==> src/rtl/kronos_step_pkg.sv <==
// rtl/kronos_step_pkg.sv - shared types for the Kronos step controller (KRONOS_STEP_BP_EN adds S_BPHALT)
package kronos_step_pkg;

    typedef enum logic [1:0] {
        MODE_RUN   = 2'b00,
        MODE_DIV   = 2'b01,
        MODE_STEP  = 2'b10,
        MODE_BURST = 2'b11
    } step_mode_e;

`ifdef KRONOS_STEP_BP_EN
    typedef enum logic [1:0] {
        S_IDLE   = 2'd0,
        S_RUN    = 2'd1,
        S_BURST  = 2'd2,
        S_BPHALT = 2'd3
    } step_state_e;
`else
    typedef enum logic [1:0] {
        S_IDLE  = 2'd0,
        S_RUN   = 2'd1,
        S_BURST = 2'd2
    } step_state_e;
`endif

    localparam int BURST_MIN = 1;

    // Stepped modes only issue pulses in response to a step request.
    function automatic logic is_stepped(input step_mode_e m);
        return (m == MODE_STEP) || (m == MODE_BURST);
    endfunction

endpackage

==> src/rtl/kronos_step_div.sv <==
// rtl/kronos_step_div.sv - free-running rate divider producing one tick every DIVIDER enabled cycles
module kronos_step_div #(
    parameter int          DIV_WIDTH = 32,
    parameter int unsigned DIVIDER   = 5000000
) (
    input  logic clk,
    input  logic rstz,
    input  logic clr,
    input  logic en,
    output logic tick
);

    localparam logic [DIV_WIDTH-1:0] LAST = DIV_WIDTH'(DIVIDER - 1);

    logic [DIV_WIDTH-1:0] cnt;

    assign tick = en && !clr && (cnt == LAST);

    always_ff @(posedge clk or negedge rstz) begin
        if (!rstz) begin
            cnt <= '0;
        end else if (clr) begin
            cnt <= '0;
        end else if (en) begin
            cnt <= tick ? '0 : cnt + DIV_WIDTH'(1);
        end
    end

endmodule

==> src/rtl/kronos_step_ctrl.sv <==
// rtl/kronos_step_ctrl.sv - run/divided/step/burst core clock-enable controller; KRONOS_STEP_BP_EN adds an address breakpoint
module kronos_step_ctrl
    import kronos_step_pkg::*;
#(
    parameter int          DIV_WIDTH   = 32,
    parameter int unsigned DIVIDER     = 5000000,
    parameter int          BURST_WIDTH = 8,
    parameter int          CNT_WIDTH   = 32
) (
    input  logic                   clk,
    input  logic                   rstz,
    input  logic [1:0]             mode,
    input  logic                   step_req,
    input  logic [BURST_WIDTH-1:0] burst_len,
    input  logic                   resume,
    input  logic [31:0]            instr_addr,
    input  logic [31:0]            bp_addr,
    input  logic                   bp_valid,
    output logic                   core_en,
    output logic                   halted,
    output logic                   busy,
    output logic [CNT_WIDTH-1:0]   retired
);

    step_mode_e             mode_e;
    step_state_e            state;
    step_state_e            state_nx;
    logic [BURST_WIDTH-1:0] bcnt;
    logic [BURST_WIDTH-1:0] bcnt_nx;
    logic [BURST_WIDTH-1:0] burst_load;
    logic                   en_nx;
    logic                   step_hist;
    logic                   step_edge;
    logic                   div_en;
    logic                   div_clr;
    logic                   div_tick;
    logic                   bp_hit;

    assign mode_e     = step_mode_e'(mode);
    assign step_edge  = step_req && !step_hist;
    assign burst_load = (burst_len < BURST_WIDTH'(BURST_MIN)) ? BURST_WIDTH'(BURST_MIN) : burst_len;

    assign div_en  = (state == S_RUN) && (mode_e == MODE_DIV);
    assign div_clr = !div_en;

    kronos_step_div #(
        .DIV_WIDTH (DIV_WIDTH),
        .DIVIDER   (DIVIDER)
    ) u_div (
        .clk  (clk),
        .rstz (rstz),
        .clr  (div_clr),
        .en   (div_en),
        .tick (div_tick)
    );

`ifdef KRONOS_STEP_BP_EN
    logic resume_hist;
    logic resume_edge;
    logic addr_match;
    logic bp_mask;

    assign resume_edge = resume && !resume_hist;
    assign addr_match  = bp_valid && (instr_addr == bp_addr);
    // After a resume the compare stays masked until the core has moved off the
    // breakpoint address, so the halted instruction can execute.
    assign bp_hit      = addr_match && !bp_mask && ((state == S_RUN) || (state == S_BURST));

    always_ff @(posedge clk or negedge rstz) begin
        if (!rstz) begin
            resume_hist <= 1'b0;
            bp_mask     <= 1'b0;
        end else begin
            resume_hist <= resume;
            if ((state == S_BPHALT) && resume_edge) begin
                bp_mask <= 1'b1;
            end else begin
                bp_mask <= bp_mask && addr_match;
            end
        end
    end
`else
    logic unused_bp;

    assign bp_hit    = 1'b0;
    assign unused_bp = ^{resume, instr_addr, bp_addr, bp_valid};
`endif

    always_comb begin
        state_nx = state;
        bcnt_nx  = bcnt;
        en_nx    = 1'b0;
        case (state)
            S_IDLE: begin
                if (!is_stepped(mode_e)) begin
                    state_nx = S_RUN;
                end else if (step_edge) begin
                    state_nx = S_BURST;
                    bcnt_nx  = (mode_e == MODE_STEP) ? BURST_WIDTH'(BURST_MIN) : burst_load;
                end
            end
            S_RUN: begin
                if (bp_hit) begin
`ifdef KRONOS_STEP_BP_EN
                    state_nx = S_BPHALT;
`endif
                end else if (is_stepped(mode_e)) begin
                    state_nx = S_IDLE;
                end else begin
                    en_nx = (mode_e == MODE_RUN) || div_tick;
                end
            end
            S_BURST: begin
                if (bp_hit) begin
`ifdef KRONOS_STEP_BP_EN
                    state_nx = S_BPHALT;
`endif
                    bcnt_nx  = '0;
                end else begin
                    en_nx   = 1'b1;
                    bcnt_nx = bcnt - BURST_WIDTH'(1);
                    if (bcnt <= BURST_WIDTH'(1)) begin
                        state_nx = S_IDLE;
                    end
                end
            end
`ifdef KRONOS_STEP_BP_EN
            S_BPHALT: begin
                if (resume_edge) begin
                    state_nx = S_IDLE;
                end
            end
`endif
            default: begin
                state_nx = S_IDLE;
            end
        endcase
    end

    always_ff @(posedge clk or negedge rstz) begin
        if (!rstz) begin
            state     <= S_IDLE;
            bcnt      <= '0;
            core_en   <= 1'b0;
            step_hist <= 1'b0;
            retired   <= '0;
        end else begin
            state     <= state_nx;
            bcnt      <= bcnt_nx;
            core_en   <= en_nx;
            step_hist <= step_req;
            retired   <= retired + CNT_WIDTH'(core_en);
        end
    end

    // In DIV mode the core is effectively stopped between divider pulses.
    always_comb begin
        halted = (state == S_IDLE) ||
                 ((state == S_RUN) && (mode_e == MODE_DIV) && !core_en);
`ifdef KRONOS_STEP_BP_EN
        halted = halted || (state == S_BPHALT);
`endif
    end

    assign busy = (state == S_BURST);

endmodule

==> config.mk <==
export PLATFORM = asap7
export DESIGN_NAME = kronos_step_ctrl
export DESIGN_NICKNAME = d
export VERILOG_FILES = /design/src/rtl/kronos_step_pkg.sv /design/src/rtl/kronos_step_div.sv /design/src/rtl/kronos_step_ctrl.sv
export SDC_FILE = /design/constraint.sdc
export NUM_CORES = 1
export LEC_CHECK = 0
export BUFFER_PORTS_ARGS = -buffer_cell BUFx3_ASAP7_75t_R
export CORE_MARGIN = 1
export CORE_UTILIZATION = 49
export CORNER = BC
export CTS_CLUSTER_DIAMETER = 50
export DETAILED_ROUTE_END_ITERATION = 10
export GPL_TIMING_DRIVEN = 0
export PLACE_DENSITY_LB_ADDON = 0.2
export SETUP_SLACK_MARGIN = 2.0
export SYNTH_ARGS = -nofsm -noshare
export SYNTH_HDL_FRONTEND = slang
export SYNTH_SLANG_ARGS = --single-unit
==> constraint.sdc <==
# times in ps, capacitances in fF
create_clock -name clk -period 220 [get_ports clk]
set_input_delay 22 -clock clk [delete_from_list [all_inputs] [get_ports clk]]
set_output_delay 22 -clock clk [all_outputs]
set_load 1 [all_outputs]
==> load_flow_metrics.sql <==
INSERT INTO impl_metrics (metric_group, metric, value, unit) VALUES
('route', 'via_count', '3981', ''),
('route', 'vias_per_cell', '6.47', ''),
('global_routing', 'first_global_vias', '3574', ''),
('route', 'drt-initial-drc-count', '66', ''),
('yosys', 'syn_area', '56.0', 'um^2'),
('route', 'routed-wl-m3', '492', 'um'),
('worst_setup_path', 'reg2reg_depth', '6', ''),
('clocking', 'insertion_delay_to_the_later_sink_of_the_worst_skew_pair', '48', 'ps'),
('clocking', 'clock_tree.buffer_depth', '2', ''),
('yosys', 'yosys.cell_types.count', '33', ''),
('yosys', 'commonest_register_cell_after_synthesis', 'DFFASRHQNx1_ASAP7_75t_R', ''),
('worst_setup_path', 'timing.rr.start', 'u_div.cnt[2]', ''),
('yosys', 'synth_seq_cells', '76', ''),
('final_layout', 'design.final.nets', '611', ''),
('worst_setup_path', 'timing.critical_path.cells', 'OR5x1, OR5x2, BUFx3, OR4x1, XOR2x2, AND2x2', ''),
('placement', 'io_buffers', '46', ''),
('floorplan', 'dieHeight', '12.7', 'um'),
('yosys', 'postSynth.asyncResetShare', '100', '%'),
('global_routing', 'wire_length_of_the_first_global_routing_pass', '1.64', 'mm'),
('global_routing', 'grtUsageTotal', '7.65', '%'),
('worst_setup_path', 'worst_setup_path_endpoint', 'u_div.cnt[31]', ''),
('power_and_ir_drop', 'leakagePower', '40.2', 'nW'),
('yosys', 'synth_area_leader_cell', 'DFFASRHQNx1_ASAP7_75t_R', ''),
('route', 'm4_length', '69', 'um'),
('floorplan', 'core', '112', 'um^2'),
('final_layout', 'layout-area-overhead-vs-synth', '27.0', '%'),
('sta', 'post-route-worst-setup-slack', '-10.3', 'ps'),
('status', 'run_status', 'finished with violations', ''),
('worst_setup_path', 'cp-end-kind', 'register', ''),
('floorplan', 'total_die_area', '161', 'um^2'),
('yosys', 'synthesis.yosys.warnings', '1', ''),
('sta', 'final-hold-violation-count', '4', ''),
('worst_setup_path', 'cpMaxStageDelayCell', 'OR5x2_ASAP7_75t_R', ''),
('final_layout', 'post_route_cells_drive_above_1_share', '35.4', '%'),
('worst_setup_path', 'worst_ep_arrival_time', '265', 'ps'),
('sta', 'slew-limit-headroom', '42.6', '%'),
('worst_setup_path', 'start_kind', 'register', ''),
('clocking', 'cts_num_sinks', '76', ''),
('final_layout', 'n_antenna_cell', '0', ''),
('route', 'wl_m2', '401', 'um'),
('floorplan', 'num_io_pins', '114', ''),
('power_and_ir_drop', 'ir_drop', '4.76', 'mV'),
('sta', 'hold_slack', '-1.62', 'ps'),
('route', 'drt_drc_violations_left', '0', ''),
('route', 'wl_per_cell', '1.62', 'um'),
('worst_setup_path', 'critical_path.max_fanout', '4', ''),
('worst_setup_path', 'crit_family', 'simple AND/OR/NAND/NOR gates', ''),
('route', 'antenna_viol_nets_final', '0', ''),
('yosys', 'ys_seq_area_share', '51.5', '%'),
('worst_setup_path', 'cpPeakStageDelay', '46', 'ps'),
('sta', 'report.final.setup_viol', '13', ''),
('sta', 'finalCritPeriodShare', '105', '%'),
('sta', 'fmaxAchievable', '4340', 'MHz'),
('floorplan', 'starting_density_of_the_core', '50.0', '%'),
('status', 'violations_in_the_final_reports', 'negative hold slack, negative setup slack', ''),
('yosys', 'synth.avg_cell_area', '0.154', 'um^2'),
('worst_setup_path', 'path_class', 'register to register', ''),
('placement', 'dp_hpwl', '687', 'um'),
('placement', 'pre_cts_setup_slack', '-35.0', 'ps'),
('hold_path', 'worstHoldPathType', 'input pin to async pin', ''),
('yosys', 'netlist_top_cells_area', 'DFFASRHQNx1_ASAP7_75t_R, XNOR2x2_ASAP7_75t_R, OAI21x1_ASAP7_75t_R, AND3x1_ASAP7_75t_R, INVx1_ASAP7_75t_R', ''),
('power_and_ir_drop', 'power-per-cell-area', '10200', 'mW/mm^2'),
('yosys', 'syn_inst', '363', ''),
('route', 'drt-total-wl', '994', 'um'),
('worst_setup_path', 'reg2reg_slack', '-10', 'ps'),
('worst_setup_path', 'critical_path_required', '254', 'ps'),
('clocking', 'cts_max_level', '3', ''),
('route', 'detailedRoute.firstPassIterationCount', '3', ''),
('final_layout', 'fin_cells', '615', ''),
('clocking', 'cts_root_buf', 'BUFx4_ASAP7_75t_R', ''),
('sta', 'timing_max_transition_violations_final', '0', '');
==> final cells by class <==
| class | instances | area, um^2 |
|---|---|---|
| Fill cell | 539 | 40.9 |
| Sequential cell | 76 | 28.8 |
| Multi-Input combinational cell | 227 | 24.4 |
| Timing Repair Buffer | 84 | 7.42 |
| Tie cell | 76 | 3.32 |
| Tap cell | 78 | 2.27 |
| Inverter | 49 | 2.14 |
| Clock buffer | 12 | 1.56 |
| Buffer | 9 | 0.802 |
| Clock inverter | 4 | 0.350 |
==> metal layers <==
layer  vias to the layer above  GRT usage, %
M1                        1506             -
M2                        2233          18.0
M3                         211          14.9
M4                          31          1.91
M5                           0          2.92
M6                           0             0
M7                           -             0
==> worst min path at each step <==
stage	slack, ps	start	end
CTS	0.06	burst_len[6]	bcnt[6]
detailed placement	23	step_req	step_hist
floorplan	5	rstz	bcnt[0]
global route	1	mode[0]	u_div.cnt[0]
finish	-2	rstz	retired[31]
global placement	23	step_req	step_hist
==> cell usage after synthesis (4+ instances only) <==
cell and n:
AND2x2_ASAP7_75t_R 17, AND3x1_ASAP7_75t_R 28, AND4x1_ASAP7_75t_R 10, AO21x1_ASAP7_75t_R 6
AO32x1_ASAP7_75t_R 4, AOI21x1_ASAP7_75t_R 7, BUFx2_ASAP7_75t_R 8, DFFASRHQNx1_ASAP7_75t_R 76
INVx1_ASAP7_75t_R 49, NAND2x1_ASAP7_75t_R 16, NOR2x1_ASAP7_75t_R 7, OA211x2_ASAP7_75t_R 4
OA21x2_ASAP7_75t_R 4, OAI21x1_ASAP7_75t_R 22, OR2x2_ASAP7_75t_R 13, OR3x1_ASAP7_75t_R 24
OR4x1_ASAP7_75t_R 11, OR5x1_ASAP7_75t_R 11, XNOR2x2_ASAP7_75t_R 20, XOR2x2_ASAP7_75t_R 8
==> placed cells by master (no fill, tap or decap), types with 4 or more instances in the layout <==
master	instances
DFFASRHQNx1_ASAP7_75t_R	76
TIEHIx1_ASAP7_75t_R	76
BUFx3_ASAP7_75t_R	69
INVx1_ASAP7_75t_R	49
AND3x1_ASAP7_75t_R	27
OR3x1_ASAP7_75t_R	22
OAI21x1_ASAP7_75t_R	22
XNOR2x2_ASAP7_75t_R	20
BUFx2_ASAP7_75t_R	18
AND2x2_ASAP7_75t_R	17
NAND2x1_ASAP7_75t_R	15
OR2x2_ASAP7_75t_R	13
OR5x1_ASAP7_75t_R	11
OR4x1_ASAP7_75t_R	11
AND4x1_ASAP7_75t_R	10
BUFx4_ASAP7_75t_R	9
XOR2x2_ASAP7_75t_R	8
AOI21x1_ASAP7_75t_R	7
NOR2x1_ASAP7_75t_R	6
AO21x1_ASAP7_75t_R	6
BUFx6f_ASAP7_75t_R	6
OR3x2_ASAP7_75t_R	5
OA21x2_ASAP7_75t_R	4
OA211x2_ASAP7_75t_R	4
AO32x1_ASAP7_75t_R	4
==> flip-flops by register name (all words and copies together) (netlist names) <==
name	cells
retired	32
u_div.cnt	32
bcnt	8
state	2
core_en	1
step_hist	1
==> power breakdown <==
group	leakage [nW]	switching [W]	total (W)	internal, W
combinational	30.7	0.0000282	0.0000379	0.00000965
clock	1.55	0.000194	0.000384	0.000191
sequential	7.89	0.0000000970	0.000303	0.000303
==> cell families (layout without fill, tap and decap cells) <==
family,Yosys count,count (layout),share of synthesized area (%)
DFF,76,76,51.5
buffers and inverters,59,158,5.29
and+or+nand+nor,149,149,25.0
xor gates and xnor gates,28,28,8.02
AOI/OAI and AO/OA,50,50,10.1
other,1,76,0.0781
==> metrics by stage <==
stage | cell area, um^2 | setup TNS, ps | total power, W
4_1_cts | 70.1 | -152 | 0.000728
6_report | 71.1 | -61.2 | 0.000725
3_3_place_gp | 65.6 | -382 | 0.000345
2_1_floorplan | 59.3 | -187 | 0.000328
5_1_grt | 71.1 | -112 | 0.000750
3_5_place_dp | 65.6 | -389 | 0.000345
==> worst reg2reg max path, stage delays in order, from the launching register on <==
cell and delay, ps:
DFFASRHQNx1_ASAP7_75t_R 46, OR5x1_ASAP7_75t_R 39, OR5x2_ASAP7_75t_R 47, BUFx3_ASAP7_75t_R 18, OR4x1_ASAP7_75t_R 29, XOR2x2_ASAP7_75t_R 26, AND2x2_ASAP7_75t_R 14
==> repair_timing <==
item                       CTS  global route
setup endpoints to repair   30            27
pin swaps                   14            15
resized for setup           11             4
cloned                       0             0
hold endpoints to repair     8             3
hold buffers                 8             3
setup buffers               18            10
No activity file was read; power rests on OpenSTA's default activity.
